$ cat src/rtl/master_arb_link.sv
`default_nettype none
// ============================================================================
//  Module      : master_arb_link
//  Description : Master-side serial arbitration link endpoint. Serialises a
//                bus request into a frame for the arbiter and decodes its
//                grant/stop reply frames.
//  Revision    : 1.0 - initial release
// ============================================================================
module master_arb_link #(
    parameter int NO_SLAVES  = 3,
    parameter int S_ID_WIDTH = $clog2(NO_SLAVES + 1)
) (
    input  logic                  clk,
    input  logic                  rstN,
    input  logic                  req,
    input  logic [S_ID_WIDTH-1:0] req_id,
    input  logic [1:0]            req_mode,
    input  logic                  release_req,
    output logic                  arb_out,
    input  logic                  arb_in,
    output logic                  busy,
    output logic                  granted,
    output logic                  preempted,
    output logic                  released
);

    localparam int c_FRAME_LEN = 3 + S_ID_WIDTH;
    localparam int c_SHIFT_W   = c_FRAME_LEN - 1;
    localparam int c_CNT_W     = $clog2(c_FRAME_LEN);

    localparam logic [c_CNT_W-1:0] c_CNT_LOAD = c_CNT_W'(c_FRAME_LEN - 1);

    localparam logic [1:0] c_CMD_GRANT = 2'b01;
    localparam logic [1:0] c_CMD_STOP  = 2'b10;

    localparam logic [2:0] c_ST_IDLE       = 3'd0;
    localparam logic [2:0] c_ST_SEND_REQ   = 3'd1;
    localparam logic [2:0] c_ST_WAIT_GRANT = 3'd2;
    localparam logic [2:0] c_ST_GRANTED    = 3'd3;
    localparam logic [2:0] c_ST_SEND_DONE  = 3'd4;

    logic [2:0]           r_state;
    logic [c_SHIFT_W-1:0] r_tx_shift;
    logic [c_CNT_W-1:0]   r_tx_cnt;
    logic                 r_arb_out;
    logic                 r_busy;
    logic                 r_granted;
    logic                 r_preempted;
    logic                 r_released;

    logic                 r_rx_active;
    logic                 r_rx_cnt;
    logic [1:0]           r_rx_cmd;

    logic                 w_rx_run;
    logic                 w_rx_done;
    logic [1:0]           w_rx_cmd;
    logic                 w_got_grant;
    logic                 w_got_stop;
    logic                 w_tx_last;
    logic [c_SHIFT_W-1:0] w_tx_next;

    assign w_rx_run    = (r_state == c_ST_WAIT_GRANT) || (r_state == c_ST_GRANTED);
    assign w_rx_done   = r_rx_active && r_rx_cnt;
    assign w_rx_cmd    = {r_rx_cmd[0], arb_in};
    assign w_got_grant = w_rx_done && (w_rx_cmd == c_CMD_GRANT);
    assign w_got_stop  = w_rx_done && (w_rx_cmd == c_CMD_STOP);
    assign w_tx_last   = (r_tx_cnt == '0);
    assign w_tx_next   = {r_tx_shift[c_SHIFT_W-2:0], 1'b0};

    // Reply receiver: a 1 on an idle line starts a frame, then two cmd bits.
    always_ff @(posedge clk or negedge rstN) begin
        if (!rstN) begin
            r_rx_active <= 1'b0;
            r_rx_cnt    <= 1'b0;
            r_rx_cmd    <= 2'b00;
        end else if (!w_rx_run) begin
            r_rx_active <= 1'b0;
            r_rx_cnt    <= 1'b0;
            r_rx_cmd    <= 2'b00;
        end else if (r_rx_active) begin
            r_rx_cmd <= w_rx_cmd;
            r_rx_cnt <= ~r_rx_cnt;
            if (r_rx_cnt) begin
                r_rx_active <= 1'b0;
            end
        end else if (arb_in) begin
            r_rx_active <= 1'b1;
            r_rx_cnt    <= 1'b0;
        end
    end

    // The start bit is driven straight onto the line at frame start; the
    // shifter only holds the bits that follow it.
    always_ff @(posedge clk or negedge rstN) begin
        if (!rstN) begin
            r_state     <= c_ST_IDLE;
            r_tx_shift  <= '0;
            r_tx_cnt    <= '0;
            r_arb_out   <= 1'b0;
            r_busy      <= 1'b0;
            r_granted   <= 1'b0;
            r_preempted <= 1'b0;
            r_released  <= 1'b0;
        end else begin
            r_preempted <= 1'b0;
            r_released  <= 1'b0;
            case (r_state)
                c_ST_IDLE: begin
                    if (req && (req_id != '0)) begin
                        r_state    <= c_ST_SEND_REQ;
                        r_tx_shift <= {req_id, req_mode};
                        r_tx_cnt   <= c_CNT_LOAD;
                        r_arb_out  <= 1'b1;
                        r_busy     <= 1'b1;
                    end
                end
                c_ST_SEND_REQ: begin
                    if (w_tx_last) begin
                        r_arb_out <= 1'b0;
                        r_state   <= c_ST_WAIT_GRANT;
                    end else begin
                        r_arb_out  <= r_tx_shift[c_SHIFT_W-1];
                        r_tx_shift <= w_tx_next;
                        r_tx_cnt   <= r_tx_cnt - 1'b1;
                    end
                end
                c_ST_WAIT_GRANT: begin
                    if (w_got_grant) begin
                        r_state   <= c_ST_GRANTED;
                        r_granted <= 1'b1;
                    end
                end
                c_ST_GRANTED: begin
                    // Release takes priority over a STOP completing this cycle.
                    if (release_req) begin
                        r_state    <= c_ST_SEND_DONE;
                        r_granted  <= 1'b0;
                        r_arb_out  <= 1'b1;
                        r_tx_shift <= '0;
                        r_tx_cnt   <= c_CNT_LOAD;
                    end else if (w_got_stop) begin
                        r_state     <= c_ST_WAIT_GRANT;
                        r_granted   <= 1'b0;
                        r_preempted <= 1'b1;
                    end
                end
                c_ST_SEND_DONE: begin
                    if (w_tx_last) begin
                        r_arb_out  <= 1'b0;
                        r_busy     <= 1'b0;
                        r_released <= 1'b1;
                        r_state    <= c_ST_IDLE;
                    end else begin
                        r_arb_out  <= r_tx_shift[c_SHIFT_W-1];
                        r_tx_shift <= w_tx_next;
                        r_tx_cnt   <= r_tx_cnt - 1'b1;
                    end
                end
                default: begin
                    r_state <= c_ST_IDLE;
                end
            endcase
        end
    end

    assign arb_out   = r_arb_out;
    assign busy      = r_busy;
    assign granted   = r_granted;
    assign preempted = r_preempted;
    assign released  = r_released;

endmodule
`default_nettype wire
$ cat config.mk
export PLATFORM = ihp-sg13g2
export DESIGN_NAME = master_arb_link
export DESIGN_NICKNAME = d
export VERILOG_FILES = /design/src/rtl/master_arb_link.sv
export SDC_FILE = /design/constraint.sdc
export NUM_CORES = 1
export LEC_CHECK = 0
export ABC_AREA = 1
export ABC_CLOCK_PERIOD_IN_PS = 1100
export BUFFER_PORTS_ARGS = -buffer_cell sg13g2_buf_1
export CORE_UTILIZATION = 45
export CTS_CLUSTER_SIZE = 8
export DETAILED_ROUTE_END_ITERATION = 6
export MAX_ROUTING_LAYER = Metal4
export PLACE_DENSITY = 0.7
export SYNTH_ARGS = -nofsm -noshare
export SYNTH_HDL_FRONTEND = slang
export SYNTH_SLANG_ARGS = --single-unit
$ cat constraint.sdc
create_clock -name clk -period 1.1 [get_ports clk]
set_input_delay 0.055 -clock clk [delete_from_list [all_inputs] [get_ports clk]]
set_output_delay 0.055 -clock clk [all_outputs]
set_load 0.01 [all_outputs]
==> flow_metrics.tcl, run 1 <==
set metrics [dict create \
    setup_viol 0 \
    start_kind "register" \
    seq_area_frac_synth_pct 47.9 \
    dr.pass1.iters 4 \
    initial_utilization_pct 48.0 \
    gp_congestion 0.580 \
    critPathKind "register to register" \
    status "finished clean" \
    syn_nets 142 \
    design_area_um2 2020 \
    antenna_left 0 \
    finalCriticalPeriod_ns 0.961 \
    fp.coreArea_um2 3830 \
    ys_top_cells_by_area "dfrbpq_1 (48%), nand2_1 (18%), nand3_1 (6.9%), inv_1 (4.4%), nor2_1 (3.6%)" \
    avgSynthCellArea_um2 13.8 \
    clock_path_buffers 2 \
    p_seq_share_pct 51.9 \
    clock_latency_ns 0.19 \
    synthCells 133 \
    fmax_mhz 1040 \
    portBuffers 13 \
    clockRootBuffer "buf_2" \
    route.detailed.drc 0 \
    arrival_ns 1.04 \
    drive_gt1_share_pct 11.8 \
    timing_hold_violations_final 0 \
    tritoncts.num_buffers 5 \
    clkPwrFrac_pct 9.0 \
    rows 16 \
    grt_max_degree 9 \
    intPower_w 0.00177 \
    synth-warning-count 1 \
    layout_setup_ws_ns 0.139 \
    io_pins 14 \
    track_usage_pct 6.79 \
    gr-total-overflow 0 \
    tap_cells 0 \
    cp-end-kind "register" \
    yosysTopAreaCell "dfrbpq_1" \
    h-tree-depth 2 \
    dp_slack_ns 0.0897 \
    grt_pass1_vias 899 \
    drv_fanout 0 \
    cts_tree "built" \
    routed_wl_um 2940 \
    routed_via_density 5.39 \
    regArea_um2 887 \
    diodes 0 \
    synth_seq_cells 18 \
    dp_hpwl_um 2330 \
    reg2reg_slack_ns 0.14 \
    hp-class "input port to register" \
    wl_per_cell_um 18.3 \
    antenna_found_initial 0 \
    vias 868 \
    required_ns 1.18 \
    numClockSinks 18 \
    layout-area-overhead-vs-synth_pct 10.1 \
    vdd_drop_max_mv 10.6 \
    max_cap_viol_count 0 \
    max_slew_margin_pct 90.1 \
    switching_share_pct 33.9 \
    clkTransAtPathRegs_ns 0.06 \
    finClkSkew_ns 0.000775 \
    p_comb_share_pct 39.0 \
    die_y_um 98.9 \
    die_w_um 98.9 \
    rsz0062_at_grt "false" \
    power.density_nw_per_um2 1320 \
    tightestPinTransition_ns 0.248 \
    finalCritPeriodShare_pct 87.3 \
    dieArea_um2 9790 \
    slew_violations 0 \
    leakage_nw 118 \
    setup_tns_ns 0 \
    synth_area_um2 1840 \
    cp_max_fo 8 \
    n_fill_cell 239 \
    grt_pass1_wl_um 5030 \
    p_sw_w 0.000908 \
    synth_cell_types 18 \
    drtIter0Drc 58 \
    dpl_cell_area_um2 1930 \
    layout.nets 170 \
    total_power_w 0.00268 \
    synth_top_cell_area_share_pct 47.9 \
    multi_input_area_um2 822 \
]
## critical path, stage by stage, from the launching register on
cell	delay (ns)
dfrbpq_2	0.24
nor2_2	0.08
nand2b_1	0.08
nand2_1	0.07
nor2b_2	0.12
buf_1	0.11
nand3_1	0.09
nand2_1	0.05
## area by class of cell
type                            count  area share, %
Sequential cell                    18           43.8
Multi-Input combinational cell     97           40.6
Timing Repair Buffer               23           8.24
Inverter                           16           4.57
Clock buffer                        5           2.24
Clock inverter                      2          0.538
## layer usage
layer	routed length, µm	track usage [%]
Metal5	0	-
Metal4	76	0.154
Metal3	1260	7.28
Metal2	1610	12.8
## kinds of logic after synthesis
family / Yosys count / synth area share [%]
flops: 18 / 47.9
buf+inv: 18 / 7.59
compound gates: 11 / 5.72
xor+xnor: 1 / 0.789
simple gates: 85 / 38.0
## cells in the final DEF (no fill, tap or decap), types with 2 or more instances in the layout
master and count:
dfrbpq_2 3, buf_2 5, a21oi_1 4, nand2b_1 4, o21ai_1 6, inv_1 17, nand2_2 3, nand3_1 14
buf_1 23, nor2_1 9, dfrbpq_1 15, nor3_2 2, nand2_1 45, nor2b_1 3, nor2_2 3
## stage by stage
stage	hold slack [ns]	utilization, %	cells
after floorplan	0.152	-	133
after global placement	0.259	50.4	150
after detailed placement	0.264	50.4	150
after CTS	0.0545	51.8	157
after global routing	0.0592	52.8	161
final	0.0623	52.8	161
## power by group through the flow
| stage | Clock, W | Combinational, W | Sequential [W] |
|---|---|---|---|
| after detailed placement | 0 | 0.000984 | 0.00140 |
| after global placement | 0 | 0.000968 | 0.00139 |
| after floorplan | 0 | 0.000827 | 0.00138 |
| after CTS | 0.000247 | 0.000996 | 0.00138 |
| after global routing | 0.000278 | 0.00122 | 0.00141 |
| final | 0.000242 | 0.00105 | 0.00139 |
## final timing paths
check / cells after the start / startpoint / endpoint
max in group asynchronous: 2 / rstN / granted
setup reg to reg: 7 / r_state[0] / r_tx_shift[3]
hold / removal: 3 / arb_in / r_rx_cmd[0]
hold reg to reg: 2 / granted / granted
min in group asynchronous: 1 / rstN / r_rx_active
setup / recovery: 7 / r_state[0] / r_tx_shift[3]
## sequential cells by signal, indices dropped and copies added (netlist names)
| register | cells |
|---|---|
| arb_out | 1 |
| busy | 1 |
| granted | 1 |
| preempted | 1 |
| r_rx_active | 1 |
| r_rx_cmd | 1 |
| r_rx_cnt | 1 |
| r_state | 3 |
| r_tx_cnt | 3 |
| r_tx_shift | 4 |
| released | 1 |
## Yosys cell counts (all sizes together)
library cell and instances:
nor2b 4, inv 16, buf 2, nand2b 4, nand2 48, nor3 3, nand3 14, o21ai 6
dfrbpq 18, nor2 12, xnor2 1, a21oi 5
## what timing repair did
action,in CTS,in global routing
setup buffers,0,4
endpoints found under the hold margin,0,0
resized for setup,0,4
setup endpoints to repair,0,10
hold buffers,0,0
No activity file was read; power rests on OpenSTA's default activity.
==> inputs of run 2 (changes only) <==
Settings changed: CTS_BUF_LIST from default to sg13g2_buf_16.
==> run 2 against run 1 <==
  * Critical path depth up 1
  * Sequential share of layout area down 3.9 points
  * Die area unchanged
  * Largest cell class unchanged
  * Largest power group unchanged
  * Sequential power about the same
  * Combinational power about the same
==> flow_metrics.tcl, run 2 (synthesis results as in run 1) <==
set metrics [dict create \
    status "finished clean" \
    grt_max_degree 9 \
    layout-area-overhead-vs-synth_pct 20.6 \
    finalCriticalPeriod_ns 0.963 \
    setup_viol 0 \
    vias 886 \
    dieArea_um2 9790 \
    finClkSkew_ns 0.00167 \
    max_cap_viol_count 0 \
    antenna_found_initial 0 \
    max_slew_margin_pct 90.1 \
    cts_tree "built" \
    n_fill_cell 215 \
    grt_pass1_vias 908 \
    final_cell_mix "nand2_1 (46), buf_1 (23), inv_1 (17), dfrbpq_1 (16), nand3_1 (14)" \
    routed_wl_um 2890 \
    h-tree-depth 2 \
    leakage_nw 114 \
    diodes 0 \
    io_pins 14 \
    gp_congestion 0.580 \
    intPower_w 0.00236 \
    arrival_ns 0.98 \
    vdd_drop_max_mv 10.8 \
    top_register "r_tx_shift" \
    rows 16 \
    setup_tns_ns 0 \
    layout_setup_ws_ns 0.137 \
    fp.coreArea_um2 3830 \
    wl_per_cell_um 17.8 \
    clock_path_buffers 2 \
    portBuffers 13 \
    drt-metal2-wl_um 1560 \
    numClockSinks 18 \
    critPathKind "register to register" \
    die_w_um 98.9 \
    p_comb_share_pct 31.8 \
    grt_pass1_wl_um 5090 \
    clkPwrFrac_pct 26.4 \
    clock_latency_ns 0.13 \
    drive_gt1_share_pct 11.7 \
    wl_metal4_um 105 \
    largest_reg_flops 4 \
    clkTransAtPathRegs_ns 0.02 \
    tightestPinTransition_ns 0.249 \
    timing_hold_violations_final 0 \
    slew_violations 0 \
    layout_commonest_cell "nand2_1" \
    switching_share_pct 29.3 \
    routed_via_density 5.47 \
    p_seq_share_pct 41.9 \
    fmax_mhz 1040 \
    layout.nets 171 \
    drv_fanout 0 \
    cp-end-kind "register" \
    p_sw_w 0.000979 \
    antenna_left 0 \
    hp-class "input port to register" \
    dp_hpwl_um 2330 \
    gr-total-overflow 0 \
    tap_cells 0 \
    die_y_um 98.9 \
    finalCritPeriodShare_pct 87.6 \
    clockRootBuffer "buf_16" \
    power.density_nw_per_um2 1500 \
    cp_max_fo 5 \
    dp_slack_ns 0.0897 \
    start_kind "register" \
    track_usage_pct 6.84 \
    route.detailed.drc 0 \
    top_regs "r_tx_shift: 4 flops, r_state: 3 flops, r_tx_cnt: 3 flops" \
    drtIter0Drc 87 \
    tritoncts.num_buffers 5 \
    initial_utilization_pct 48.0 \
    wl_metal3_um 1230 \
    dr.pass1.iters 4 \
    required_ns 1.11 \
]
-- run 2: cell types whose count changed in the layout (fill, tap and decap cells not counted) --
cell	change
buf_16	+5
buf_2	-5
buf_4	+1
dfrbpq_1	+1
dfrbpq_2	-1
nand2_1	+1
nand2_2	-1
nor2_1	-1
nor2_2	+1
-- run 2: final timing paths --
path / endpoint / cells after the start / slack [ns] / from
min reg2reg: busy / 2 / 0.29 / busy
max: r_state[0] / 8 / 0.14 / r_tx_cnt[0]
max reg2reg: r_state[0] / 8 / 0.14 / r_tx_cnt[0]
min in group asynchronous: r_rx_active / 1 / 0.14 / rstN
min: r_rx_cmd[0] / 3 / 0.13 / arb_in
max in group asynchronous: r_state[0] / 2 / 0.65 / rstN
-- run 2: power groups by stage --
stage               registers [W]  clock network, W  logic, W
finish                    0.00140          0.000880   0.00106
global route              0.00142          0.000927   0.00124
CTS                       0.00139          0.000895   0.00100
detailed placement        0.00140                 0  0.000984
global placement          0.00139                 0  0.000968
floorplan                 0.00138                 0  0.000827
-- run 2: area by class of cell --
type | instances | area (µm²) | area share, %
inverters | 16 | 92.5 | 4.17
clock inverters | 2 | 10.9 | 0.491
clock buffers | 5 | 227 | 10.2
multi-input cells | 97 | 822 | 37.0
repair buffers | 24 | 181 | 8.18
flip-flops and latches | 18 | 885 | 39.9
-- run 2: per-layer routing --
layer | track usage (%) | vias to the layer above | part of all wire (%)
Metal1 | - | 488 | -
Metal2 | 13.2 | 377 | 54
Metal3 | 7.17 | 21 | 42
Metal4 | 0 | 0 | 3.6
Metal5 | - | - | 0
-- run 2: worst max-delay path, cell delays in order, from the launching register on --
cell and delay [ns]:
dfrbpq_1 0.20, nor2_2 0.09, nand2_2 0.11, nand2_1 0.08
nand2_1 0.07, nor2b_1 0.13, nand2_1 0.08, nand2_1 0.04
nand2_1 0.04
-- run 2: stage by stage --
stage / hold slack (ns) / std cells / power (W) / utilization, % / area (µm²)
6_report: 0.130 / 162 / 0.00334 / 57.9 / 2220
4_1_cts: 0.122 / 157 / 0.00329 / 56.6 / 2170
5_1_grt: 0.141 / 162 / 0.00359 / 57.9 / 2220
2_1_floorplan: 0.152 / 133 / 0.00221 / - / 1840
3_3_place_gp: 0.259 / 150 / 0.00236 / 50.4 / 1930
3_5_place_dp: 0.264 / 150 / 0.00239 / 50.4 / 1930
-- run 2: what timing repair did --
item                       4_1_cts  5_1_grt
setup buffers                    0        6
hold buffers                     0        0
setup endpoints to repair        0        7
resized for setup                0        3
==> inputs of run 3 (changes only) <==
Settings changed: PLACE_DENSITY 0.7 to default, PLACE_DENSITY_LB_ADDON from default to 0.25.
==> run 3 against run 2 <==
  * Routed wire length up 2.4%
  * Via count decreased by 5.1%
  * Cell area is 0.74% lower
  * Critical path depth is 1 higher
  * Sequential power about the same
  * Core utilization fell by 0.43 points
  * Non-clock buffer count down 1
  * Global-route usage decreased by 0.077 points
  * Clock power up 0.7%
  * Power is 0.80% lower
  * Clock skew shrank 0.00050 ns
==> flow_metrics.tcl, run 3 (synthesis results as in run 1) <==
set metrics [dict create \
    wl_per_cell_um 18.4 \
    io_pins 14 \
    initial_utilization_pct 48.0 \
    start_kind "register" \
    layout.nets 170 \
    grt_max_degree 9 \
    slew_violations 0 \
    fmax_mhz 997 \
    routed_via_density 5.22 \
    final_cell_mix "nand2_1 (46), buf_1 (22), inv_1 (17), dfrbpq_1 (16), nand3_1 (14)" \
    stdcell_count 161 \
    die_y_um 98.9 \
    rows 16 \
    tightestPinTransition_ns 0.217 \
    max_slew_margin_pct 91.4 \
    setup_viol 0 \
    dp.cells 150 \
    required_ns 1.11 \
    tritoncts.num_buffers 5 \
    cp-end-kind "register" \
    routed_wl_um 2960 \
    portBuffers 13 \
    leakage_nw 116 \
    die_w_um 98.9 \
    critPathKind "register to register" \
    h-tree-depth 2 \
    max_cap_viol_count 0 \
    drive_gt1_share_pct 11.2 \
    regArea_um2 885 \
    hp-class "input port to register" \
    dr.pass1.iters 4 \
    drt-metal2-wl_um 1660 \
    power.density_nw_per_um2 1500 \
    fin_util_pct 57.5 \
    timing_hold_violations_final 0 \
    n_fill_cell 212 \
    dp_slack_ns 0.0614 \
    ctsHoldBuffers 0 \
    drv_fanout 0 \
    status "finished clean" \
    finClkSkew_ns 0.00117 \
    track_usage_pct 6.76 \
    dp_hpwl_um 2320 \
    route.detailed.drc 0 \
    cp_max_fo 8 \
    clock_path_buffers 2 \
    cts_tree "built" \
    antenna_found_initial 0 \
    clkTransAtPathRegs_ns 0.02 \
    clock_latency_ns 0.13 \
    layout_commonest_cell "nand2_1" \
    total_power_w 0.00331 \
    gr-total-overflow 0 \
    numClockSinks 18 \
    vias 841 \
    arrival_ns 1.02 \
    layout_setup_ws_ns 0.0968 \
    drtIter0Drc 43 \
    hold_ws_ns 0.142 \
    clockRootBuffer "buf_16" \
    dieArea_um2 9790 \
    multi_input_area_um2 818 \
    wl_metal3_um 1260 \
    gp_congestion 0.581 \
    tap_cells 0 \
    layout-area-overhead-vs-synth_pct 19.7 \
    grt_pass1_vias 880 \
    finalCritPeriodShare_pct 91.2 \
    fp.coreArea_um2 3830 \
    top_register "r_tx_shift" \
    antenna_left 0 \
    largest_reg_flops 4 \
    finalCriticalPeriod_ns 1.00 \
    diodes 0 \
    top_regs "r_tx_shift: 4 flops, r_state: 3 flops, r_tx_cnt: 3 flops" \
    grt_pass1_wl_um 4980 \
    wl_metal4_um 41 \
    vdd_drop_max_mv 21.9 \
]
run 3: cell types whose count changed in the layout (fill, tap and decap cells not counted), sizes merged:
cell and delta:
buf -1
run 3: path summary, 6_finish.rpt:
kind / from / to / slack (ns) / cells after the start
setup / recovery: r_state[2] / r_tx_shift[2] / 0.1 / 9
hold / removal: arb_in / r_rx_active / 0.14 / 3
setup reg to reg: r_state[2] / r_tx_shift[2] / 0.1 / 9
hold reg to reg: granted / granted / 0.28 / 2
max in group asynchronous: rstN / r_tx_cnt[1] / 0.65 / 2
min in group asynchronous: rstN / r_tx_shift[3] / 0.17 / 1
run 3: layout make-up:
class	instances	share of cell area, %
Sequential cell	18	40.2
Multi-Input combinational cell	97	37.1
Clock buffer	5	10.3
Timing Repair Buffer	23	7.66
Inverter	16	4.20
Clock inverter	2	0.494
run 3: worst max-delay path, cell delays in order, from the launching register on:
cell and delay (ns):
dfrbpq_1 0.22, inv_4 0.05, nand2_1 0.05, nor2_1 0.04, nand2_1 0.05, nand2_1 0.07, nor2b_2 0.14, nand2_2 0.16
nand2_1 0.07, nand2_1 0.05
run 3: metal layers:
metal,vias up,track usage [%],part of all wire [%]
Metal3,10,7.05,43
Metal1,482,-,-
Metal2,349,13.1,56
Metal4,0,0,1.4
Metal5,-,-,0
run 3: power by group:
part | total, W | switching [W] | internal, W
combinational | 0.00103 | 0.000618 | 0.000411
sequential | 0.00140 | 0.000133 | 0.00126
clock | 0.000886 | 0.000220 | 0.000666
run 3: timing repair:
item	4_1_cts	5_1_grt
setup endpoints to repair	0	7
setup buffers	0	4
gates resized for setup	0	2
run 3: metrics by stage:
step	TNS (ns)	cell area [µm²]
final	0	2200
after floorplan	0	1840
after CTS	0	2170
after detailed placement	0	1930
after global placement	0	1930
after global routing	-0.00251	2200
